[src/rtl/ahbl_apb_pkg.sv]
// ahbl_apb_pkg: shared constants for the AHB-Lite to APB bridge.
//   - apb_state_e : bridge FSM states (2-bit encoding)
//   - HTRANS_*    : AHB transfer type codes
//   - HRESP_*     : AHB response codes
package ahbl_apb_pkg;

  typedef enum logic [1:0] {
    StIdle   = 2'd0,
    StSetup  = 2'd1,
    StAccess = 2'd2,
    StErr    = 2'd3
  } apb_state_e;

  localparam logic [1:0] HTRANS_IDLE   = 2'b00;
  localparam logic [1:0] HTRANS_BUSY   = 2'b01;
  localparam logic [1:0] HTRANS_NONSEQ = 2'b10;
  localparam logic [1:0] HTRANS_SEQ    = 2'b11;

  localparam logic HRESP_OKAY  = 1'b0;
  localparam logic HRESP_ERROR = 1'b1;

endpackage

[src/rtl/ahbl_to_apb.sv]
// ahbl_to_apb: AHB-Lite slave to single APB master bridge.
// One APB transfer per AHB transfer; AHB wait states are held until APB completes, and
// pslverr becomes a two-cycle AHB ERROR response.
//
// Optional build macro AHBL_TO_APB_TIMEOUT_EN: an ACCESS-phase watchdog that turns an APB
// transfer stalled for TIMEOUT_CYCLES cycles into an AHB ERROR. Undefined by default.
//
// Ports:
//   clk, rst            : clock, synchronous active-high reset
//   ahbls_hready        : bus-wide hready (input)
//   ahbls_hready_resp   : this slave's hready
//   ahbls_hresp         : 0 OKAY, 1 ERROR
//   ahbls_haddr/hwrite/htrans/hsize : address phase (hsize ignored)
//   ahbls_hwdata/hrdata : data phase
//   apbm_*              : APB master port
module ahbl_to_apb
  import ahbl_apb_pkg::*;
#(
  parameter int unsigned W_HADDR        = 32,
  parameter int unsigned W_PADDR        = 16,
  parameter int unsigned W_DATA         = 32,
  parameter int unsigned TIMEOUT_CYCLES = 255
) (
  input  logic               clk,
  input  logic               rst,
  input  logic               ahbls_hready,
  output logic               ahbls_hready_resp,
  output logic               ahbls_hresp,
  input  logic [W_HADDR-1:0] ahbls_haddr,
  input  logic               ahbls_hwrite,
  input  logic [1:0]         ahbls_htrans,
  input  logic [2:0]         ahbls_hsize,
  input  logic [W_DATA-1:0]  ahbls_hwdata,
  output logic [W_DATA-1:0]  ahbls_hrdata,
  output logic [W_PADDR-1:0] apbm_paddr,
  output logic               apbm_psel,
  output logic               apbm_penable,
  output logic               apbm_pwrite,
  output logic [W_DATA-1:0]  apbm_pwdata,
  input  logic               apbm_pready,
  input  logic [W_DATA-1:0]  apbm_prdata,
  input  logic               apbm_pslverr
);

  if (TIMEOUT_CYCLES < 1) begin : g_param_check
    $error("TIMEOUT_CYCLES must be >= 1");
  end

  apb_state_e           state_q, state_d;
  logic [W_PADDR-1:0]   paddr_q, paddr_d;
  logic                 pwrite_q, pwrite_d;
  logic                 psel_q, psel_d;
  logic                 penable_q, penable_d;

  logic accept;
  logic timeout;
  logic pready_eff;
  logic pslverr_eff;

  // hsize, upper address bits and htrans[0] carry no information for this bridge.
  logic unused_ok;
  assign unused_ok = ^{ahbls_hsize, ahbls_haddr[W_HADDR-1:W_PADDR], ahbls_htrans[0]};

  assign accept = ahbls_hready && ahbls_htrans[1];

`ifdef AHBL_TO_APB_TIMEOUT_EN
  localparam int unsigned CntW = $clog2(TIMEOUT_CYCLES + 1);
  logic [CntW-1:0] cnt_q, cnt_d;

  // Counts stalled ACCESS cycles already seen; fires on the TIMEOUT_CYCLES-th stalled one.
  assign timeout = (state_q == StAccess) && !apbm_pready &&
                   (cnt_q == CntW'(TIMEOUT_CYCLES - 1));

  always_comb begin
    cnt_d = '0;
    if (state_q == StAccess && !apbm_pready) cnt_d = cnt_q + CntW'(1);
  end

  always_ff @(posedge clk) begin
    if (rst) cnt_q <= '0;
    else     cnt_q <= cnt_d;
  end
`else
  assign timeout = 1'b0;
`endif

  // A timeout masquerades as an APB error completion.
  assign pready_eff  = apbm_pready || timeout;
  assign pslverr_eff = apbm_pslverr || timeout;

  always_comb begin
    state_d           = state_q;
    paddr_d           = paddr_q;
    pwrite_d          = pwrite_q;
    ahbls_hready_resp = 1'b1;
    ahbls_hresp       = HRESP_OKAY;
    unique case (state_q)
      StIdle: begin
        if (accept) state_d = StSetup;
      end
      StSetup: begin
        ahbls_hready_resp = 1'b0;
        state_d           = StAccess;
      end
      StAccess: begin
        if (!pready_eff) begin
          ahbls_hready_resp = 1'b0;
        end else if (pslverr_eff) begin
          ahbls_hready_resp = 1'b0;
          ahbls_hresp       = HRESP_ERROR;
          state_d           = StErr;
        end else begin
          state_d = accept ? StSetup : StIdle;
        end
      end
      StErr: begin
        ahbls_hresp = HRESP_ERROR;
        state_d     = accept ? StSetup : StIdle;
      end
      default: state_d = StIdle;
    endcase
    // Address is captured only when a new data phase actually starts.
    if (state_d == StSetup) begin
      paddr_d  = ahbls_haddr[W_PADDR-1:0];
      pwrite_d = ahbls_hwrite;
    end
    psel_d    = (state_d == StSetup) || (state_d == StAccess);
    penable_d = (state_d == StAccess);
  end

  always_ff @(posedge clk) begin
    if (rst) begin
      state_q   <= StIdle;
      paddr_q   <= '0;
      pwrite_q  <= 1'b0;
      psel_q    <= 1'b0;
      penable_q <= 1'b0;
    end else begin
      state_q   <= state_d;
      paddr_q   <= paddr_d;
      pwrite_q  <= pwrite_d;
      psel_q    <= psel_d;
      penable_q <= penable_d;
    end
  end

  assign apbm_paddr   = paddr_q;
  assign apbm_pwrite  = pwrite_q;
  assign apbm_psel    = psel_q;
  assign apbm_penable = penable_q;
  assign apbm_pwdata  = ahbls_hwdata;
  assign ahbls_hrdata = apbm_prdata;

endmodule
[config.mk]
export PLATFORM = ihp-sg13g2
export DESIGN_NAME = ahbl_to_apb
export DESIGN_NICKNAME = d
export VERILOG_FILES = /design/src/rtl/ahbl_apb_pkg.sv /design/src/rtl/ahbl_to_apb.sv
export SDC_FILE = /design/constraint.sdc
export NUM_CORES = 1
export LEC_CHECK = 0
export BUFFER_PORTS_ARGS = -buffer_cell sg13g2_buf_2
export CAP_MARGIN = 15
export CORE_MARGIN = 20
export CORE_UTILIZATION = 37
export DETAILED_ROUTE_END_ITERATION = 6
export PLACE_DENSITY = 0.85
export SETUP_SLACK_MARGIN = 0.15
export SYNTH_ARGS = -nofsm -noshare
export SYNTH_HDL_FRONTEND = slang
export SYNTH_SLANG_ARGS = --single-unit
export TNS_END_PERCENT = 30
[constraint.sdc]
create_clock -name clk -period 2.5 [get_ports clk]
set_clock_uncertainty 0.2 [all_clocks]
set_input_delay 0.5 -clock clk [delete_from_list [all_inputs] [get_ports clk]]
set_output_delay 0.5 -clock clk [all_outputs]
set_load 0.05 [all_outputs]
# Yosys cells after proc, flatten, opt, wreduce, memory -nomap -nowiden
# Index checks and enable logic that the tools add are counted.
dict set report word_totals {
  input_bits 107
  reg_bits 21
}
dict set report classes {
  n_mux 11
  n_reduce_logical 3
  n_eq_ne 5
}
# cell count
set ops {}
lappend ops {{$pmux 2 s4} 1}
lappend ops {{$eq 2x2->1 const B} 3}
lappend ops {{$mux 2} 3}
lappend ops {{$mux 1} 5}
lappend ops {{$eq 2x1->1 const B} 2}
lappend ops {{$pmux 1 s2} 2}
lappend ops {{$logic_not 2->1} 1}
lappend ops {{$logic_and 1x1->1} 1}
lappend ops {{$logic_or 1x1->1} 1}

# Longest topological paths before layout
# Gate-level depths: netlist (run 1).
dict set report logic_depth {
  depth_word 7
  mapped_depth 6
  mapped_depth_nobuf 4
}

# Least setup slack after synthesis (run 1)
# Ideal clock, no wire load.
dict set report synth_timing {
  path_kind {input port to flip-flop}
  startpoint {input apbm_pslverr}
  endpoint {register paddr_q[10], in the netlist apbm_paddr[10]}
  t_required_ns 2.178
  path_stages 6
  path_buffers 2
  slack_ns 0.855
  t_arrival_ns 1.324
  path_cell_list {nand2b_1 a21oi_2 and3_1 buf_8 buf_16 mux2_1}
}
dict set report synth_between {
  elab_chain_len 4
}
# item line_no
set synth_rtl {}
lappend synth_rtl {{from (decl)} ahbl_to_apb.sv:42} ;# input logic apbm_pslverr
lappend synth_rtl {{$mux 2} ahbl_to_apb.sv:108} ;# end else if (pslverr_eff) begin
lappend synth_rtl {{$mux 2} ahbl_to_apb.sv:106} ;# if (!pready_eff) begin
lappend synth_rtl {{$pmux 2 s4} ahbl_to_apb.sv:97} ;# unique case (state_q)
lappend synth_rtl {{$eq 2x1->1} ahbl_to_apb.sv:123} ;# if (state_d == StSetup) begin
lappend synth_rtl {{to (signal assigned)} ahbl_to_apb.sv:140} ;# paddr_q <= paddr_d;
lappend synth_rtl {{to (decl)} ahbl_to_apb.sv:50} ;# logic [W_PADDR-1:0] paddr_q, paddr_d;
# No other way between the ends.
# A chain may end at the register's enable or synchronous reset.

# Worst setup path after layout (run 1)
dict set report layout_timing {
  startpoint {input apbm_pslverr}
  endpoint {output ahbls_hready_resp}
}
dict set report layout_between {
  elab_chain_len 3
}
# item line_no
set layout_rtl {}
lappend layout_rtl {{$mux 1} ahbl_to_apb.sv:108}
lappend layout_rtl {{$mux 1} ahbl_to_apb.sv:106}
lappend layout_rtl {{$pmux 1 s2} ahbl_to_apb.sv:97}
lappend layout_rtl {{to (decl)} ahbl_to_apb.sv:27} ;# output logic ahbls_hready_resp,
# No other way between the ends.

==> results.toml, run 1 <==
[outcome]
result_of_the_run = "finished, final reports clean"

[final_layout]
nNetsFinal = 277
final_layout_size_suffix_gt1_share_pct = 33.33
area_delta_synth_final_pct = 4.651
fill_cells = 382
ff_latch_area_um2 = 1029
multi_input_comb_area_um2 = 814.7
antenna_cells = 0

[flow_run]
maxCapViolCount = 0

[timing]
final.min_clock_period_ns = 1.643
setup-violations-final = 0
slew_violations = 0
grt_setup_unrepaired = "false"
max_slew.worst_pin.slew_ns = 0.2302
finalSetupTns_ns = 0
fmaxAchievable_ghz = 0.6087
drv_fanout = 0
slew_headroom_pct = 90.82
final.period_utilization_pct = 65.72
setup_slack_ns = 0.8571
hold_viol = 0

[worst_setup_path]
reg2reg_from = "state_q[1]"
crit_path_cell_trace = "buf_2, nand2b_1, a21oi_2, buf_2"
critPathArrivalTime_ns = 0.94
critPathKind = "in -> out"
worst_r2r_endpoint = "apbm_paddr[1]"
worst_ep_required_time_ns = 1.80
critPathTopFamily = "buffers and inverters"
worstSetupPathDepth = 4
cp_max_fo = 4
crit_path_start_kind = "input port"
critPathCaptureType = "output port"
critPathBufInv = 2
r2r_depth = 5
timing.critical_path.slowest_cell_delay_ns = 0.17
timing.critical_path.mode_cell = "sg13g2_buf_2"
setup.reg_to_reg.worst_slack_ns = 1.11
critPathSlowestCell = "sg13g2_buf_2"

[synthesis]
postSynthRegisterBits = 21
synth.area.top_cells = "sg13g2_dfrbpq_1 43%, sg13g2_buf_1 20%, sg13g2_nor2b_1 14%"
synth_compound_gate_area_share_pct = 1.725
synth.cells.most_frequent = "68 x sg13g2_buf_1, 37 x sg13g2_nor2b_1, 21 x sg13g2_dfrbpq_1"
post-synth-top-area-cell = "sg13g2_dfrbpq_1"
distinct_cells_synth = 17
synthCells = 163
yosysTopAreaCellShare_pct = 42.54
syn_area_per_cell_um2 = 14.84
synth_comb_area_leader = "buffers and inverters"
synth_top_flop_cell = "sg13g2_dfrbpq_1"
synth_sequential_area_ratio_pct = 42.54
yosys.cell_count.top_type = "sg13g2_buf_1"
synthesis.area_um2 = 2419
ys.warnings.count = 1
synth.mux.area_fraction_pct = 13.28
post_synth_and_or_nand_nor_area_fraction_pct = 18.68
synthXorXnorAreaFrac_pct = 0

[power]
power_per_cell_area_nw_per_um2 = 294.6
p_leak_nw = 234.9
ir_drop_mv = 1.675

[global_routing]
grt_remaining_overflow = 0
grt_antenna_before_repair = 0
via_count_of_the_first_global_routing_pass = 923
grt_max_degree = 9
globalRouteTotalUtil_pct = 3.982
grt_first_pass_wirelength_um = 5983

[clock_tree]
tritoncts = "done"
post_cts_resize_count = 0
post-cts-setup-buffer-count = 0
cts_num_sinks = 21
clock_tree_root = "sg13g2_buf_4"
clkSlewWorstSetupHoldPaths_ns = 0.04
cts-htree-levels = 2
cts_buffers = 5
source_to_sink_clock_delay_at_the_later_pin_of_the_worst_skew_pair_ns = 0.19
cts_hold_buf = 0
cts.path.max_buffers = 2

[die]
start_util_pct = 39.67
die_boundary_width_um = 120.9
num_io_pins = 192
rows = 20
num_tap_cells = 0
die_y_um = 120.9
core_area_um2 = 6096
floorplan.die_area_um2 = 14600

[detailed_routing]
drt.antenna.violating_nets = 0
detailroute.via_count = 878
wl_per_cell_um = 24.16
vias_per_cell = 5.135
drt_drc_violations_left = 0
detail_route.first_pass.iterations = 3
first_iter_violations = 38
wl_um = 4131

[hold_path]
hold_path_origin = "apbm_paddr[13]"
min_delay_worst_endpoint = "apbm_paddr[13]"
hp-class = "reg -> reg"
cell_count_of_the_worst_hold_path = 2

[placed_design]
total_of_buffers_placed_on_input_and_output_ports = 43
pre_cts_slack_ns = 0.7487
total_half_perimeter_wirelength_after_legalization_and_detailed_placement_um = 3397
place_congestion = 0.5312
[cells in the final DEF, fill, tap and decap left out, drive strengths merged]
cell / instances
a21oi: 4
and3: 1
inv: 4
buf: 55
mux2: 17
nor2b: 38
dfrbpq: 21
nor2: 3
nand3: 3
nand2b: 1
nand4: 3
tiehi: 21
[how the worst max path moves through the flow]
stage                       from  slack, ns           endpoint
finish              apbm_pslverr       0.86  ahbls_hready_resp
global route        apbm_pslverr       0.81  ahbls_hready_resp
CTS                 apbm_pslverr       0.85  ahbls_hready_resp
detailed placement  apbm_pslverr       0.75      apbm_paddr[6]
global placement    apbm_pslverr       0.75      apbm_paddr[6]
floorplan           apbm_pslverr       0.85     apbm_paddr[10]
[worst min-delay path, stage by stage, from the launching register on]
cell             delay [ns]
sg13g2_dfrbpq_1        0.18
sg13g2_nor2b_1         0.07
sg13g2_mux2_1          0.10
[per-stage QoR]
stage	instance area [um^2]	cells	util [%]	power, mW	hold slack, ns
6_report	2531	171	41.52	0.7455	0.1841
5_1_grt	2531	171	41.52	0.7738	0.2049
4_1_cts	2531	171	41.52	0.7541	0.1905
3_5_place_dp	2442	163	40.06	0.5958	0.1757
3_3_place_gp	2442	163	40.06	0.5937	0.1725
2_1_floorplan	2564	183	-	0.6754	0.1854
[routing by layer]
layer,vias to the layer above,GRT usage (%),wire [um]
Metal1,463,-,-
Metal2,397,8.664,2148
Metal3,18,7.155,1946
Metal4,0,0.2976,36
Metal5,-,0,0
[cells by family (layout without fill, tap and decap cells)]
kind of cell | Yosys count | count (layout)
muxes | 17 | 17
AOI/OAI and AO/OA | 4 | 4
DFF | 21 | 21
buffers and inverters | 71 | 59
and+or+nand+nor | 49 | 49
other | 1 | 21
[registers in the layout (all words and copies together) (netlist names)]
register	flops
apbm_paddr	16
state_q	2
apbm_pwrite	1
apbm_penable	1
apbm_psel	1
[where the power goes]
group	internal (mW)	total [mW]	switching [mW]
clock	0.0774	0.157	0.0795
combinational	0.0483	0.107	0.0587
sequential	0.476	0.481	0.00548
total	0.602	0.746	0.144
[cell type report]
class / instances / share of cell area [%]
Multi-Input combinational cell: 70 / 32.19
Clock buffer: 5 / 2.867
Clock inverter: 3 / 0.6452
Sequential cell: 21 / 40.64
Timing Repair Buffer: 50 / 17.42
Tie cell: 21 / 6.022
Inverter: 1 / 0.2151
(Power assumes the default switching activity.)
==> run 2: changes to the inputs <==
--- a/config.mk
+++ b/config.mk
@@ -8,9 +8,9 @@
 export BUFFER_PORTS_ARGS = -buffer_cell sg13g2_buf_2
 export CAP_MARGIN = 15
 export CORE_MARGIN = 20
-export CORE_UTILIZATION = 37
+export CORE_UTILIZATION = 31
 export DETAILED_ROUTE_END_ITERATION = 6
-export PLACE_DENSITY = 0.85
+export PLACE_DENSITY = 0.75
 export SETUP_SLACK_MARGIN = 0.15
 export SYNTH_ARGS = -nofsm -noshare
 export SYNTH_HDL_FRONTEND = slang
==> constraint.sdc (replaced) <==
create_clock -name clk -period 1.3 [get_ports clk]
set_clock_uncertainty 0.2 [all_clocks]
set_input_delay 0.26 -clock clk [delete_from_list [all_inputs] [get_ports clk]]
set_output_delay 0.26 -clock clk [all_outputs]
set_load 0.05 [all_outputs]
==> run 2 against run 1 <==
  * Worst hold slack worse by 0.11 ns
  * Global-route usage down 0.46 points
  * Power up 94%
  * Register-to-register slack worse by 0.99 ns
  * Clock power up 85%
  * Utilization down 5.0 points
  * Sequential power up 93%
  * Die area up 13%
  * Combinational power up 120%
  * Cell area up 5.4%
  * First-iteration DRC count up 2.6%
  * Critical path type is now reg -> out
  * Critical endpoint unchanged
  * Largest cell class unchanged
==> results.toml, run 2 (synthesized netlist as in run 1, its figures left out) <==
[detailed_routing]
drt_drc_violations_left = 0
detailroute.via_count = 868
vias_per_cell = 4.849
first_iter_violations = 39
drt.antenna.violating_nets = 0
detail_route.first_pass.iterations = 4
metal4RoutedLength_um = 36
wl_um = 4288
routed-wl-metal3_um = 1885
wl_metal2_um = 2365
wl_per_cell_um = 23.96

[placed_design]
total_of_buffers_placed_on_input_and_output_ports = 43
placed_cell_area_um2 = 2478
total_half_perimeter_wirelength_after_legalization_and_detailed_placement_um = 3548
place.detailed.instances = 166
place_congestion = 0.5011
pre_cts_slack_ns = -0.03210

[final_layout]
antenna_cells = 0
nNetsFinal = 285
stdcell_count = 179
most-common-layout-cells = "45 x sg13g2_buf_2, 35 x sg13g2_nor2b_1, 21 x sg13g2_tiehi"
final_common_cell = "sg13g2_buf_2"
largest_register_ffs = 16
final_cell_area_um2 = 2669
area_delta_synth_final_pct = 10.35
final_core_util_pct = 36.54
final_layout_size_suffix_gt1_share_pct = 37.99

[clock_tree]
source_to_sink_clock_delay_at_the_later_pin_of_the_worst_skew_pair_ns = 0.19
tritoncts = "done"
cts_num_sinks = 21
clkSlewWorstSetupHoldPaths_ns = 0.04
cts_buffers = 5
clock_tree_root = "sg13g2_buf_4"
cts-htree-levels = 2
cts.path.max_buffers = 2

[hold_path]
hold_path_origin = "ahbls_hready"
hp-class = "in -> reg"
min_delay_worst_endpoint = "apbm_psel"
cell_count_of_the_worst_hold_path = 3

[worst_setup_path]
reg2reg_from = "state_q[1]"
r2r_depth = 5
cp_max_fo = 3
crit_path_start_kind = "flop"
worst_r2r_endpoint = "apbm_paddr[1]"
setup.reg_to_reg.worst_slack_ns = 0.12
critPathKind = "reg -> out"
critPathCaptureType = "output port"
worst_ep_required_time_ns = 0.84
critPathArrivalTime_ns = 0.76

[timing]
setup-violations-final = 0
setup_slack_ns = 0.08417
fmaxAchievable_ghz = 0.8225
slew_headroom_pct = 94.33
grt_setup_unrepaired = "true"
slew_violations = 0
drv_fanout = 0
max_slew.worst_pin.slew_ns = 0.1421
final.min_clock_period_ns = 1.216
hold_viol = 0
finalSetupTns_ns = 0
final.period_utilization_pct = 93.53

[die]
die_y_um = 128.3
core_area_um2 = 7305
num_io_pins = 192
floorplan.die_area_um2 = 16470
start_util_pct = 33.11
num_tap_cells = 0
rows = 22
die_boundary_width_um = 128.3

[power]
switching_share_pct = 18.73
share_seq_of_total_power_pct = 64.0
power_frac_clock_pct = 20.0
p_int_mw = 1.177
p_leak_nw = 302.5
combinational_power_share_pct = 16.0
power_per_cell_area_nw_per_um2 = 542.5
ir_drop_mv = 2.739
power.net_switching_uw = 271.2

[global_routing]
grt_first_pass_wirelength_um = 6091
grt_antenna_before_repair = 0
grt_max_degree = 9
globalRouteTotalUtil_pct = 3.519
grt_remaining_overflow = 0
via_count_of_the_first_global_routing_pass = 926

[outcome]
result_of_the_run = "finished, final reports clean"

[flow_run]
maxCapViolCount = 0
==> run 2: worst max path at each step <==
stage | endpoint | cells past startpoint | startpoint
floorplan | apbm_paddr[10] | 6 | apbm_pslverr
global placement | apbm_paddr[5] | 6 | apbm_pslverr
detailed placement | apbm_paddr[3] | 6 | apbm_pslverr
CTS | ahbls_hready_resp | 4 | state_q[1]
global route | ahbls_hready_resp | 4 | state_q[1]
finish | ahbls_hready_resp | 4 | state_q[1]
==> run 2: through the flow <==
step | hold WS, ns | power, mW
2_1_floorplan | 0.1693 | 1.299
6_report | 0.07687 | 1.448
3_5_place_dp | 0.1750 | 1.152
3_3_place_gp | 0.1722 | 1.148
5_1_grt | 0.08572 | 1.501
4_1_cts | 0.07223 | 1.460
==> run 2: layer usage <==
| layer | global-route usage (%) | part of all wire, % |
|---|---|---|
| Metal2 | 8.169 | 55 |
| Metal5 | 0 | 0 |
| Metal4 | 0.2897 | 0.84 |
| Metal3 | 5.911 | 44 |
==> run 2: cell type report <==
cell class / instances / area (um^2)
Clock buffer: 5 / 72.58
Tie cell: 21 / 152.4
Inverter: 1 / 5.443
Sequential cell: 21 / 1032
Timing Repair Buffer: 58 / 567.9
Fill cell: 488 / 4636
Clock inverter: 3 / 16.33
Multi-Input combinational cell: 70 / 821.9
==> run 2: repair_timing <==
| action | CTS | global route |
|---|---|---|
| resized for setup | 10 | 3 |
| setup buffers | 3 | 2 |
| endpoints found under the setup margin | 19 | 19 |
| pin swaps | 1 | 1 |
| hold buffers | 0 | 0 |
==> run 2: critical path, stage by stage (launching register included) <==
cell and delay, ns:
sg13g2_dfrbpq_2 0.20, sg13g2_nor2b_2 0.12, sg13g2_a21oi_2 0.07, sg13g2_buf_2 0.09
sg13g2_buf_8 0.09
==> run 2: power groups by stage <==
| stage | Combinational, mW | Sequential [mW] | Clock [mW] |
|---|---|---|---|
| 5_1_grt | 0.247 | 0.928 | 0.326 |
| 2_1_floorplan | 0.313 | 0.986 | 0 |
| 4_1_cts | 0.226 | 0.928 | 0.306 |
| 3_5_place_dp | 0.214 | 0.938 | 0 |
| 6_report | 0.231 | 0.927 | 0.290 |
| 3_3_place_gp | 0.212 | 0.937 | 0 |
==> run 3: changes to the inputs <==
--- a/config.mk
+++ b/config.mk
@@ -8,9 +8,10 @@
 export BUFFER_PORTS_ARGS = -buffer_cell sg13g2_buf_2
 export CAP_MARGIN = 15
 export CORE_MARGIN = 20
-export CORE_UTILIZATION = 31
+export CORE_UTILIZATION = 32
+export CTS_BUF_LIST = sg13g2_buf_4
 export DETAILED_ROUTE_END_ITERATION = 6
-export PLACE_DENSITY = 0.75
+export PLACE_DENSITY = 0.77
 export SETUP_SLACK_MARGIN = 0.15
 export SYNTH_ARGS = -nofsm -noshare
 export SYNTH_HDL_FRONTEND = slang
==> run 3 against run 2 <==
  * Sequential cell count stayed put
  * Cell area is 1.4% higher
  * Cell count up 3.4%
  * Global-route usage grew 0.39 points
  * First-iteration DRC count is 7.7% lower
  * Clock-buffer cell count stayed put
  * Die area shrank 2.2%
  * Highest routed layer unchanged
==> results.toml, run 3 (synthesized netlist as in run 1, its figures left out) <==
[outcome]
result_of_the_run = "finished, final reports clean"

[detailed_routing]
first_iter_violations = 36
wl_per_cell_um = 24.27
metal4RoutedLength_um = 41
routed-wl-metal3_um = 1974
vias_per_cell = 4.665
drt_drc_violations_left = 0
drt.antenna.violating_nets = 0
routed.top_layer = "Metal4"
detail_route.first_pass.iterations = 4
wl_metal2_um = 2474
detailroute.via_count = 863
wl_um = 4490

[clock_tree]
cts.path.max_buffers = 2
cts_num_sinks = 21
cts_hold_buf = 0
clkSlewWorstSetupHoldPaths_ns = 0.04
cts-htree-levels = 2
cts_buffers = 5
clock_tree_root = "sg13g2_buf_4"
source_to_sink_clock_delay_at_the_later_pin_of_the_worst_skew_pair_ns = 0.19
tritoncts = "done"

[die]
die_y_um = 126.9
floorplan.die_area_um2 = 16110
core_area_um2 = 7185
num_io_pins = 192
start_util_pct = 33.66
die_boundary_width_um = 126.9
rows = 22
num_tap_cells = 0

[global_routing]
grt_antenna_before_repair = 0
grt_first_pass_wirelength_um = 6631
via_count_of_the_first_global_routing_pass = 972
grt_max_degree = 9
grt_remaining_overflow = 0
globalRouteTotalUtil_pct = 3.911

[power]
p_leak_nw = 293.4
power_frac_clock_pct = 20.6
power.net_switching_uw = 284.1
finalPower_mw = 1.464
p_int_mw = 1.180
ir_drop_mv = 3.298
combinational_power_share_pct = 16.1
power_per_cell_area_nw_per_um2 = 541.2
switching_share_pct = 19.41
share_seq_of_total_power_pct = 63.3

[final_layout]
most-common-layout-cells = "43 x sg13g2_buf_2, 36 x sg13g2_nor2b_1, 21 x sg13g2_tiehi"
final_common_cell = "sg13g2_buf_2"
final_cell_area_um2 = 2705
final_layout_size_suffix_gt1_share_pct = 35.14
largest_register_ffs = 16
stdcell_count = 185
nNetsFinal = 291
antenna_cells = 0
final_core_util_pct = 37.65
area_delta_synth_final_pct = 11.85

[worst_setup_path]
worst_ep_required_time_ns = 0.84
critPathKind = "reg -> out"
critPathCaptureType = "output port"
cp_max_fo = 3
critPathArrivalTime_ns = 0.80
crit_path_start_kind = "flop"

[placed_design]
place.detailed.instances = 167
place_congestion = 0.5021
placed_cell_area_um2 = 2504
total_of_buffers_placed_on_input_and_output_ports = 43
pre_cts_slack_ns = -0.01808
total_half_perimeter_wirelength_after_legalization_and_detailed_placement_um = 3507

[timing]
setup_slack_ns = 0.03567
final.min_clock_period_ns = 1.264
final.period_utilization_pct = 97.26
setup-violations-final = 0
drv_fanout = 0
slew_headroom_pct = 93.96
finalSetupTns_ns = 0
timing.hold.ws_ns = 0.07413
fmaxAchievable_ghz = 0.7909
slew_violations = 0
hold_viol = 0
grt_setup_unrepaired = "true"
max_slew.worst_pin.slew_ns = 0.1515

[hold_path]
hp-class = "in -> reg"

[flow_run]
maxCapViolCount = 0
-- run 3: cell count changes in the layout (fill, tap and decap cells not counted) --
cell / previous run / this run
sg13g2_nor2b_1: 35 / 36
sg13g2_buf_2: 45 / 43
sg13g2_nor2b_2: 3 / 2
sg13g2_buf_1: 9 / 17
-- run 3: worst max-delay path: stages (launching register included) --
cell and delay [ns]:
sg13g2_dfrbpq_2 0.20, sg13g2_nor2b_2 0.14, sg13g2_a21oi_2 0.09, sg13g2_buf_2 0.10
sg13g2_buf_8 0.09
-- run 3: power groups by stage --
| stage | Sequential, mW | Combinational [mW] | Clock [mW] |
|---|---|---|---|
| finish | 0.926 | 0.236 | 0.302 |
| global route | 0.928 | 0.253 | 0.344 |
| CTS | 0.926 | 0.234 | 0.323 |
| detailed placement | 0.938 | 0.219 | 0 |
| global placement | 0.937 | 0.217 | 0 |
| floorplan | 0.986 | 0.313 | 0 |
-- run 3: final cells by class --
type	instances	area, um^2
fillers	467	4480
flip-flops and latches	21	1032
multi-input cells	70	818.3
repair buffers	64	607.8
tie cells	21	152.4
clock buffers	5	72.58
clock inverters	3	16.33
inverters	1	5.443
-- run 3: per-layer routing --
metal	track usage, %	vias up
Metal5	0	-
Metal4	0.2077	0
Metal3	6.264	20
Metal2	9.611	353
Metal1	-	490
-- run 3: timing repair --
item | in CTS | in global routing
setup buffers | 7 | 3
gates resized for setup | 7 | 0
setup endpoints to repair | 18 | 19
cloned | 0 | 0
pin swaps | 1 | 1
-- run 3: worst paths after layout --
kind	cells after the start	slack [ns]	end	from
max	4	0.04	ahbls_hready_resp	state_q[1]
max reg2reg	6	0.07	apbm_paddr[6]	state_q[1]
min reg2reg	2	0.19	apbm_paddr[11]	apbm_paddr[11]
min	3	0.07	apbm_psel	ahbls_hready
